--- src/rtl/cpu_pkg.sv ---
// Shared CPU types for the decode->execute boundary and the execute-stage
// skid buffer. This package is also imported by rtl/alu_core.sv and
// rtl/execute_stage.sv. Operand forwarding in execute_stage is enabled by
// defining the EXEC_FWD_EN macro.
package cpu_pkg;

  localparam int CPU_XLEN = 32;

  typedef enum logic [3:0] {
    ALU_ADD = 4'd0,
    ALU_SUB = 4'd1,
    ALU_AND = 4'd2,
    ALU_OR  = 4'd3,
    ALU_XOR = 4'd4,
    ALU_NOP = 4'd5
  } alu_op_e;

  // Highest defined alu_op encoding; anything above is illegal.
  localparam logic [3:0] ALU_OP_LAST = 4'd5;

  typedef enum logic {
    SRC_A_RS1 = 1'b0
  } src_a_e;

  typedef enum logic [1:0] {
    SRC_B_RS2 = 2'd0,
    SRC_B_IMM = 2'd1
  } src_b_e;

  typedef struct packed {
    logic [3:0] alu_op;
    logic       src_a_sel;
    logic [1:0] src_b_sel;
    logic       reg_write;
  } control_signals_t;

  typedef struct packed {
    logic                we;
    logic [4:0]          rd;
    logic [CPU_XLEN-1:0] data;
  } ex_entry_t;

  typedef enum logic [1:0] {
    BUF_EMPTY = 2'd0,
    BUF_MAIN  = 2'd1,
    BUF_FULL  = 2'd2
  } buf_state_t;

endpackage

--- src/rtl/alu_core.sv ---
// Combinational ALU for the execute stage. Undefined alu_op encodings give
// a zero result and raise illegal_o; the caller treats them as NOP.
module alu_core
  import cpu_pkg::*;
#(
  parameter int XLEN = CPU_XLEN
) (
  input  logic [3:0]      alu_op_i,
  input  logic [XLEN-1:0] a_i,
  input  logic [XLEN-1:0] b_i,
  output logic [XLEN-1:0] result_o,
  output logic            illegal_o
);

  assign illegal_o = (alu_op_i > ALU_OP_LAST);

  // Result select; NOP and undefined encodings produce zero.
  always_comb begin
    result_o = '0;
    case (alu_op_i)
      ALU_ADD: result_o = a_i + b_i;
      ALU_SUB: result_o = a_i - b_i;
      ALU_AND: result_o = a_i & b_i;
      ALU_OR:  result_o = a_i | b_i;
      ALU_XOR: result_o = a_i ^ b_i;
      default: result_o = '0;
    endcase
  end

endmodule

--- src/rtl/execute_stage.sv ---
// Execute stage: accepts decoded ops on a valid/ready handshake, runs the
// ALU and holds results in a two-entry buffer (MAIN drives wb_*, SKID holds
// overflow) so id_ready can be registered. EXEC_FWD_EN enables forwarding
// from the MAIN entry into the rs1/rs2 operands.
//
// Handshake: a transfer happens on a cycle where valid and ready are both
// high at the clock edge. id_ready does not depend on id_valid. Once
// wb_valid is high, wb_valid, wb_we, wb_rd and wb_data stay stable until
// wb_ready is seen.
module execute_stage
  import cpu_pkg::*;
#(
  parameter int XLEN  = CPU_XLEN,
  parameter int CNT_W = 32
) (
  input  logic                   clk,
  input  logic                   rst,
  input  logic                   id_valid,
  output logic                   id_ready,
  input  control_signals_t       id_ctrl,
  input  logic [4:0]             id_rs1,
  input  logic [4:0]             id_rs2,
  input  logic [XLEN-1:0]        id_rs1_data,
  input  logic [XLEN-1:0]        id_rs2_data,
  input  logic [XLEN-1:0]        id_imm,
  input  logic [4:0]             id_rd,
  output logic                   wb_valid,
  input  logic                   wb_ready,
  output logic                   wb_we,
  output logic [4:0]             wb_rd,
  output logic [XLEN-1:0]        wb_data,
  output logic                   ex_illegal,
  output logic [CNT_W-1:0]       retired_cnt
);

  buf_state_t       state_q;
  ex_entry_t        main_q;
  ex_entry_t        skid_q;
  ex_entry_t        new_entry;
  logic             id_ready_q;
  logic             ill_q, ill_d;
  logic [CNT_W-1:0] cnt_q, cnt_d;

  logic             accept, retire;
  logic [XLEN-1:0]  rs1_val, rs2_val, op_b, alu_result;
  logic             alu_illegal, src_illegal, is_nop;
  logic             unused_ok;

  assign accept = id_valid & id_ready_q;
  assign retire = (state_q != BUF_EMPTY) & wb_ready;

`ifdef EXEC_FWD_EN
  logic fwd_rs1, fwd_rs2;
  // Only MAIN can be a source: when SKID is occupied no op is accepted.
  assign fwd_rs1 = (state_q != BUF_EMPTY) & main_q.we & (id_rs1 != 5'd0) & (main_q.rd == id_rs1);
  assign fwd_rs2 = (state_q != BUF_EMPTY) & main_q.we & (id_rs2 != 5'd0) & (main_q.rd == id_rs2);
  assign rs1_val = fwd_rs1 ? main_q.data : id_rs1_data;
  assign rs2_val = fwd_rs2 ? main_q.data : id_rs2_data;
`else
  assign rs1_val = id_rs1_data;
  assign rs2_val = id_rs2_data;
`endif

  // src_a_sel is always RS1; register addresses only matter with forwarding.
  assign unused_ok = ^{id_ctrl.src_a_sel, id_rs1, id_rs2};

  assign op_b        = (id_ctrl.src_b_sel == SRC_B_IMM) ? id_imm : rs2_val;
  assign src_illegal = (id_ctrl.src_b_sel > SRC_B_IMM);

  alu_core #(.XLEN(XLEN)) u_alu (
    .alu_op_i  (id_ctrl.alu_op),
    .a_i       (rs1_val),
    .b_i       (op_b),
    .result_o  (alu_result),
    .illegal_o (alu_illegal)
  );

  // Undefined alu_op behaves as NOP; x0 is never written.
  assign is_nop         = alu_illegal | (id_ctrl.alu_op == ALU_NOP);
  assign new_entry.we   = id_ctrl.reg_write & (id_rd != 5'd0) & ~is_nop;
  assign new_entry.rd   = id_rd;
  assign new_entry.data = alu_result;

  // Buffer FSM: moves ops EMPTY->MAIN->FULL and back, keeping acceptance order.
  always_ff @(posedge clk) begin
    if (rst) begin
      state_q    <= BUF_EMPTY;
      main_q     <= '0;
      skid_q     <= '0;
      id_ready_q <= 1'b1;
    end else begin
      case (state_q)
        BUF_EMPTY: begin
          if (accept) begin
            state_q <= BUF_MAIN;
            main_q  <= new_entry;
          end
        end
        BUF_MAIN: begin
          if (accept && !retire) begin
            state_q    <= BUF_FULL;
            skid_q     <= new_entry;
            id_ready_q <= 1'b0;
          end else if (accept) begin
            main_q <= new_entry;
          end else if (retire) begin
            state_q <= BUF_EMPTY;
            main_q  <= '0;
          end
        end
        BUF_FULL: begin
          if (retire) begin
            state_q    <= BUF_MAIN;
            main_q     <= skid_q;
            id_ready_q <= 1'b1;
          end
        end
        default: begin
          state_q    <= BUF_EMPTY;
          id_ready_q <= 1'b1;
        end
      endcase
    end
  end

  assign ill_d = ill_q | (accept & (alu_illegal | src_illegal));
  assign cnt_d = cnt_q + {{(CNT_W-1){1'b0}}, retire};

  // Sticky illegal flag and wrapping retire counter.
  always_ff @(posedge clk) begin
    if (rst) begin
      ill_q <= 1'b0;
      cnt_q <= '0;
    end else begin
      ill_q <= ill_d;
      cnt_q <= cnt_d;
    end
  end

  assign id_ready    = id_ready_q;
  assign wb_valid    = (state_q != BUF_EMPTY);
  assign wb_we       = main_q.we;
  assign wb_rd       = main_q.rd;
  assign wb_data     = main_q.data;
  assign ex_illegal  = ill_q;
  assign retired_cnt = cnt_q;

endmodule

--- config.mk ---
export PLATFORM = ihp-sg13g2
export DESIGN_NAME = execute_stage
export DESIGN_NICKNAME = d
export VERILOG_FILES = /design/src/rtl/cpu_pkg.sv /design/src/rtl/alu_core.sv /design/src/rtl/execute_stage.sv
export SDC_FILE = /design/constraint.sdc
export NUM_CORES = 1
export LEC_CHECK = 0
export ABC_AREA = 1
export ABC_CLOCK_PERIOD_IN_PS = 4400
export BUFFER_PORTS_ARGS = -buffer_cell sg13g2_buf_2
export CAP_MARGIN = 10
export CORE_AREA = 20 20 320 249
export DETAILED_ROUTE_END_ITERATION = 16
export DIE_AREA = 0 0 340 269
export SETUP_SLACK_MARGIN = 0.3
export SLEW_MARGIN = 10
export SYNTH_ARGS = -nofsm -noshare
export SYNTH_HDL_FRONTEND = slang
export SYNTH_SLANG_ARGS = --single-unit
--- constraint.sdc ---
create_clock -name clk -period 4.4 [get_ports clk]
set_clock_uncertainty 0.2 [all_clocks]
set_input_delay 0.22 -clock clk [delete_from_list [all_inputs] [get_ports clk]]
set_output_delay 0.22 -clock clk [all_outputs]
set_load 0.05 [all_outputs]
==> qor.yml, run 1 <==
grt:
  gr-max-usage-layer: "Metal2"
  overflow: 0
  wire_length_of_the_first_global_routing_pass_um: 62700
  grt_usage_pct: 5.85
  first_global_vias: 9188
  use_metal3_pct: 9.74
  grt_start_max_net_pins: 17
  grt_antenna_before_repair: 0
  grt.metal4_usage_pct: 0.107
  grt_use_metal2_pct: 14.0
worst_setup_path:
  cp_max_fo: 7
  crit_top_cell: "sg13g2_nand2_2"
  ff2ff_path_depth: 66
  crit_arrival_ns: 3.71
  setup_crit_path_kind: "in -> reg"
  critPathRequiredTime_ns: 4.30
  r2r_end: "retired_cnt[31]"
  r2r_slack_ns: 0.70
  regToRegStartpoint: "state_q[1]"
  peak_per_stage_delay_on_the_critical_path_ns: 0.15
  slowest_stage: "sg13g2_nand2b_2"
  timing.critical_path.to_type: "register"
  critPathLaunchType: "primary input"
status:
  result_of_the_run: "finished, violations left"
  failed_checks: "max-fanout violations"
cells_and_area:
  final_cell_area_mm2: 0.0193
  layout-drive-gt1-share_pct: 19.7
  fillerInstances: 4704
  number_of_nets_in_the_layout: 1781
  area_growth_syn_to_layout_pct: 25.3
  antennaDiodeCount: 0
worst_hold_path:
  timing.hold.worst_endpoint: "skid_q[37]"
  worstHoldPathType: "in -> reg"
  min-delay-start: "id_ctrl[0]"
  cell_depth_of_the_worst_hold_path: 5
synth:
  ys_seq_elements: 112
  synth.top_cells.by_area: "sg13g2_dfrbpq_1, sg13g2_o21ai_1, sg13g2_nand2_1"
  synth_warnings: 1
  ys_seq_area_share_pct: 35.6
  yosys.area.top_type_share_pct: 35.6
  average_footprint_of_a_synthesized_cell_um2: 12.0
  synth_cells: 1285
  synth_top_area_cell: "sg13g2_dfrbpq_1"
  cell_area_synth_mm2: 0.0154
  synth.lib_cells_used.distinct: 33
drt:
  drtAntennaViolNets: 0
  dr_total_vias: 9117
  drcViolationCount: 0
  wl_per_cell_um: 25.3
  vias_per_cell: 5.51
  drtIter0Drc: 337
  wirelength_um: 42000
  firstDrtPassIters: 4
flow_run:
  max_cap_viol_count: 0
die:
  die_width_um: 340
  initial_core_util_pct: 23.1
  die_footprint_mm2: 0.0915
  row_count: 59
  boundaryPins: 196
  fp.dieH_um: 269
  nWellTaps: 0
  core_area_mm2: 0.0668
clock_tree:
  tritoncts.num_buffers: 17
  worst_setup_hold_path_clk_slew_ns: 0.03
  clk_latency_ns: 0.22
  tritoncts: "built"
  tritoncts_num_sinks: 112
  h-tree-depth: 4
  clk_root_buffer_cell: "sg13g2_buf_16"
  ctsLongestPathBuffers: 2
place:
  pre_cts_ws_ns: 0.175
  dp.final_hpwl_um: 35100
  gp_congestion: 0.537
  post_dp_area_mm2: 0.0180
  quantity_of_i_o_buffers_inserted_on_ports: 184
timing:
  total_negative_setup_slack_ns: 0
  finalMaxSlewViolations: 0
  share_of_the_clock_period_used_by_the_worst_path_pct: 86.8
  hold_viol_final: 0
  worstMarginPinSlew_ns: 0.408
  relSlewSlack_pct: 83.7
  fin_crit_ns: 3.82
  number_of_max_fanout_violations_in_the_final_report: 1
  timing.fmax_mhz: 262
  unrepaired_setup_endpoints_after_global_routing: "true"
  final.setup.worst_slack_ns: 0.583
  total_of_endpoints_with_negative_setup_slack_in_the_final_report: 0
power_and_ir_drop:
  power.static_leakage_nw: 3030
  report.power.total_mw: 2.97
  power_density_mw_per_mm2: 154
  vdd.ir_drop.worst_mv: 2.37
cell usage after synthesis, drive strengths merged:
| cell type | n |
|---|---|
| nor3 | 37 |
| nor4 | 3 |
| a21o | 2 |
| nor2 | 187 |
| nand3b | 18 |
| inv | 138 |
| nand2b | 55 |
| a21oi | 120 |
| tiehi | 1 |
| nand3 | 67 |
| nor2b | 21 |
| a221oi | 3 |
| xnor2 | 29 |
| a22oi | 16 |
| mux2 | 1 |
| and2 | 4 |
| nand2 | 228 |
| dfrbpq | 112 |
| o21ai | 177 |
| xor2 | 3 |
| buf | 62 |
| nand4 | 1 |
worst max-delay path, delay by kind of cell:
| kind | cells | cell delay [ns] |
|---|---|---|
| AOI/OAI and AO/OA | 1 | 0.06 |
| xor gates and xnor gates | 1 | 0.11 |
| buffers and inverters | 4 | 0.25 |
| and+or+nand+nor | 37 | 3.07 |
report_power, final:
| group | internal (mW) | switching (mW) | total [mW] |
|---|---|---|---|
| clock network | 0.558 | 0.296 | 0.856 |
| registers | 1.47 | 0.0236 | 1.49 |
| logic | 0.207 | 0.417 | 0.624 |
| total | 2.23 | 0.736 | 2.97 |
cell type report:
cell class	instances	area (um2)	area share, %
sequential	112	5490	28.4
inverter	138	822	4.26
clock buffer	17	771	4.00
multi-input combinational	972	8710	45.2
tie	112	813	4.21
timing repair buffer	305	2690	13.9
cells by family after synthesis:
family | synth area share (%)
AND/OR/NAND/NOR | 33.6
AO/OA/AOI/OAI | 19.1
buffers and inverters | 8.48
flip-flops | 35.6
XOR/XNOR | 3.02
multiplexers | 0.118
other | 0.0471
registers in the layout, indices dropped and copies added, names as in the netlist:
signal,count
state_q,2
wb_data,32
retired_cnt,32
wb_rd,5
skid_q,38
ex_illegal,1
wb_we,1
id_ready,1
metal layers:
layer,routed length (um),vias up,part of all wire [%]
Metal3,18700,172,45
Metal2,22200,4053,53
Metal4,1070,2,2.5
Metal5,2,-,0.0048
Metal1,-,4890,-
how the worst max path moves through the flow:
| stage | slack, ns | startpoint | endpoint | cells after the start |
|---|---|---|---|---|
| final | 0.58 | id_ctrl[2] | wb_data[31] | 43 |
| after global routing | 0.26 | id_ctrl[2] | wb_data[31] | 39 |
| after CTS | 0.41 | id_ctrl[2] | wb_data[29] | 36 |
| after detailed placement | 0.17 | id_ctrl[2] | wb_data[29] | 36 |
| after global placement | 0.26 | id_ctrl[2] | wb_data[31] | 41 |
| after floorplan | 0.79 | retired_cnt[0] | retired_cnt[31] | 64 |
cell usage in the layout (no fill, tap or decap), drive strengths merged:
cell type      n
buf          316
a21o           2
nand3b        18
a221oi         3
dfrbpq       112
xor2           3
and2           4
a21oi        120
nand2b        55
tiehi        112
nor2         187
a22oi         16
xnor2         29
nand3         67
nand4          1
nor4           3
o21ai        177
inv          138
mux2           1
nand2        228
dlygate4sd3    6
nor3          37
nor2b         21
stage by stage:
stage	instances	hold WS, ns	util, %
floorplan	1396	0.0670	-
global placement	1599	0.0764	26.9
detailed placement	1599	0.0864	26.9
CTS	1622	0.0352	28.2
global route	1656	0.0496	28.9
finish	1656	0.0568	28.9
timing repair:
item	in CTS	in global routing
setup buffers	0	34
endpoints found under the setup margin	0	19
hold buffers	6	0
resized for setup	0	39
hold endpoints to repair	10	0
(Power assumes the default switching activity.)
==> run 2, diff against run 1 <==
ABC_AREA = 0   (was 1)
CORE_AREA = 20 20 340 263   (was 20 20 320 249)
DIE_AREA = 0 0 360 283   (was 0 0 340 269)
==> run 2 against run 1 <==
  * The run still ends with max-fanout violations unresolved
  * Cell area rose by 7.0%
  * Critical path type unchanged
  * Largest cell class unchanged
  * Largest power group unchanged
  * Combinational power rose by 6.9%
  * Global-route usage rose by 0.14 points
==> qor.yml, run 2 <==
die:
  row_count: 63  # +6.8%
  initial_core_util_pct: 23.0  # -0.080 points
  nWellTaps: 0  # unchanged
  core_area_mm2: 0.0761  # +14%
  fp.dieH_um: 283  # +5.2%
  boundaryPins: 196  # unchanged
  die_width_um: 360  # +5.9%
  die_footprint_mm2: 0.102  # +11%
synth:
  dominantRegCellSynth: "sg13g2_dfrbpq_1"
  ys_seq_area_share_pct: 31.4  # -4.3 points
  synth_top_area_cell: "sg13g2_dfrbpq_1"
  synth_cells: 1335  # +3.9%
  synth.top_cells.by_area: "sg13g2_dfrbpq_1, sg13g2_nor2_1, sg13g2_xnor2_1"
  average_footprint_of_a_synthesized_cell_um2: 13.1  # +9.3%
  ys_seq_elements: 112  # unchanged
  post_synth_most_frequent_cells: "sg13g2_nor2_1, sg13g2_o21ai_1, sg13g2_dfrbpq_1"
  yosys.area.top_type_share_pct: 31.4  # -4.3 points
  synth_warnings: 1  # unchanged
  cell_area_synth_mm2: 0.0175  # +14%
  synth.lib_cells_used.distinct: 35  # +6.1%
  yosysMostFrequentCell: "sg13g2_nor2_1"
timing:
  share_of_the_clock_period_used_by_the_worst_path_pct: 85.6  # -1.1 points
  unrepaired_setup_endpoints_after_global_routing: "false"
  timing.fmax_mhz: 265  # +1.3%
  relSlewSlack_pct: 84.4  # +0.72 points
  fin_crit_ns: 3.77  # -0.0501 ns
  worstMarginPinSlew_ns: 0.390  # -0.0180 ns
  number_of_max_fanout_violations_in_the_final_report: 1  # unchanged
  finalMaxSlewViolations: 0  # unchanged
  hold_viol_final: 0  # unchanged
  total_of_endpoints_with_negative_setup_slack_in_the_final_report: 0  # unchanged
  total_negative_setup_slack_ns: 0  # unchanged
  final.setup.worst_slack_ns: 0.633  # +0.0501 ns
clock_tree:
  worst_setup_hold_path_clk_slew_ns: 0.03  # about the same
  tritoncts_num_sinks: 112  # unchanged
  tritoncts.num_buffers: 17  # unchanged
  ctsLongestPathBuffers: 2  # unchanged
  clk_root_buffer_cell: "sg13g2_buf_16"
  clk_latency_ns: 0.22  # about the same
  tritoncts: "built"
  h-tree-depth: 4  # unchanged
grt:
  use_metal3_pct: 9.69  # -0.054 points
  grt_usage_pct: 5.99  # +0.14 points
  gr-max-usage-layer: "Metal2"
  wire_length_of_the_first_global_routing_pass_um: 71500  # +14%
  grt.metal4_usage_pct: 0.0458  # -0.061 points
  overflow: 0  # unchanged
  grt_use_metal2_pct: 14.8  # +0.77 points
  grt_start_max_net_pins: 17  # unchanged
  first_global_vias: 10000  # +9.3%
  grt_antenna_before_repair: 0  # unchanged
worst_setup_path:
  critPathRequiredTime_ns: 4.30  # about the same
  peak_per_stage_delay_on_the_critical_path_ns: 0.34  # +0.19 ns
  crit_arrival_ns: 3.67  # -0.04 ns
  crit_top_cell: "sg13g2_a221oi_1"
  r2r_slack_ns: 0.86  # +0.16 ns
  cp_cell_sequence: "buf_2 -> nor2b_2 -> buf_1 -> mux2_1 -> nor3_1 -> nor2_1 -> xnor2_1 -> a221oi_1 -> a21oi_1 -> a221oi_1 -> a21o_1 -> and4_1 -> a221oi_1 -> or4_1 -> nand4_1 -> nand3_1 -> buf_1 -> xnor2_1 -> o21ai_1 -> a22oi_1 -> a21oi_1"
  timing.critical_path.buf_inv: 3  # -1
  r2r_end: "retired_cnt[31]"
  timing.critical_path.to_type: "register"
  critPathLaunchType: "primary input"
  slowest_stage: "sg13g2_a221oi_1"
  ff2ff_path_depth: 19  # -71%
  regToRegStartpoint: "state_q[0]"
  cp_max_fo: 8  # +1
  setup_crit_path_kind: "in -> reg"
  critPathTopFamily: "compound AO/OA/AOI/OAI gates"
drt:
  dr_total_vias: 9900  # +8.6%
  drcViolationCount: 0  # unchanged
  wirelength_um: 47100  # +12%
  wl_per_cell_um: 28.8  # +14%
  drtAntennaViolNets: 0  # unchanged
  drtIter0Drc: 637  # +89%
  firstDrtPassIters: 5  # +1
  vias_per_cell: 6.06  # +10%
worst_hold_path:
  min-delay-start: "id_ctrl[0]"
  worstHoldPathType: "in -> reg"
  cell_depth_of_the_worst_hold_path: 5  # unchanged
  timing.hold.worst_endpoint: "skid_q[37]"
place:
  pre_cts_ws_ns: 0.344  # +0.169 ns
  quantity_of_i_o_buffers_inserted_on_ports: 184  # unchanged
  gp_congestion: 0.534  # -0.48%
  dp.final_hpwl_um: 39600  # +13%
  post_dp_area_mm2: 0.0197  # +9.9%
status:
  result_of_the_run: "finished, violations left"
  failed_checks: "max-fanout violations"
power_and_ir_drop:
  report.power.total_mw: 2.99  # +0.75%
  vdd.ir_drop.worst_mv: 2.07  # -13%
  power.static_leakage_nw: 3540  # +17%
  power_density_mw_per_mm2: 145  # -5.8%
cells_and_area:
  layout_common_cells: "sg13g2_nor2_1, sg13g2_buf_2, sg13g2_o21ai_1, sg13g2_dfrbpq_1, sg13g2_tiehi"
  number_of_flip_flops_under_the_largest_register_name: 38  # unchanged
  registers.top_by_ff_count: "skid_q"
  layout-drive-gt1-share_pct: 13.5  # -6.3 points
  final_cell_area_mm2: 0.0206  # +7.0%
  area_growth_syn_to_layout_pct: 18.0
  layout_commonest_cell: "sg13g2_nor2_1"
  antennaDiodeCount: 0  # unchanged
  number_of_nets_in_the_layout: 1760  # -1.2%
flow_run:
  max_cap_viol_count: 0  # unchanged
[run 2: cell types whose count changed after synthesis, moves of 46 or more]
cell | previous run | this run
sg13g2_mux2_1 | 1 | 59
sg13g2_inv_1 | 106 | 57
sg13g2_nand2_1 | 183 | 76
sg13g2_buf_1 | 53 | 99
sg13g2_xnor2_1 | 29 | 81
sg13g2_o21ai_1 | 177 | 121
[run 2: kinds of logic (layout without fill, tap and decap cells)]
group | Yosys count | after routing | share of synthesized area (%)
flip-flops | 112 | 112 | 31.4
AO/OA/AOI/OAI | 313 | 313 | 18.4
XOR/XNOR | 112 | 112 | 9.30
AND/OR/NAND/NOR | 559 | 559 | 27.4
multiplexers | 59 | 59 | 6.12
other | 1 | 112 | 0.0415
buffers and inverters | 179 | 368 | 7.31
[run 2: worst max path at each step]
stage / start / endpoint / slack (ns) / depth (start not counted)
after global placement: id_ctrl[2] / wb_data[31] / 0.46 / 21
final: id_ctrl[1] / wb_data[29] / 0.63 / 21
after global routing: id_ctrl[1] / wb_data[29] / 0.31 / 22
after detailed placement: id_ctrl[2] / wb_data[27] / 0.34 / 19
after floorplan: retired_cnt[0] / retired_cnt[31] / 1.17 / 20
after CTS: id_ctrl[2] / wb_data[27] / 0.59 / 19
[run 2: worst register-to-register path, stage by stage (launching register included)]
cell,delay (ns)
sg13g2_dfrbpq_1,0.25
sg13g2_o21ai_1,0.16
sg13g2_nor2_2,0.12
sg13g2_and3_1,0.18
sg13g2_and3_2,0.17
sg13g2_nand4_1,0.20
sg13g2_nor2_2,0.13
sg13g2_nand3_1,0.18
sg13g2_nor2_2,0.13
sg13g2_and4_1,0.23
sg13g2_nand3_1,0.15
sg13g2_nor2_2,0.11
sg13g2_nand3_1,0.16
sg13g2_nor2_2,0.12
sg13g2_and4_1,0.24
sg13g2_and4_1,0.22
sg13g2_and3_2,0.20
sg13g2_nand3_1,0.11
sg13g2_xor2_1,0.12
sg13g2_nor2_1,0.06
[run 2: through the flow]
stage / hold slack, ns / utilization [%] / instances
3_3_place_gp: 0.0868 / 25.9 / 1611
6_report: 0.0451 / 27.1 / 1635
3_5_place_dp: 0.0934 / 25.9 / 1611
2_1_floorplan: 0.0782 / - / 1446
4_1_cts: 0.000413 / 27.1 / 1633
5_1_grt: 0.0272 / 27.1 / 1635
[run 2: area by class of cell]
class / count / area [um2]
timing repair buffer: 294 / 2530
sequential: 112 / 5490
clock buffer: 17 / 771
inverter: 57 / 310
fill: 5271 / 55500
tie: 112 / 813
multi-input combinational: 1043 / 10700
[run 2: power breakdown]
group | internal (mW) | switching, mW
Sequential | 1.45 | 0.0189
Combinational | 0.245 | 0.422
Clock | 0.558 | 0.300
[run 2: metal layers]
metal,wire length [um],part of all wire [%]
Metal2,25200,54
Metal3,20800,44
Metal4,1120,2.4
Metal5,3,0.0064
[run 2: timing repair]
action	CTS	global route
hold buffers	5	0
endpoints found under the hold margin	5	0
gates resized for setup	0	4
endpoints found under the setup margin	0	11
setup buffers	0	2
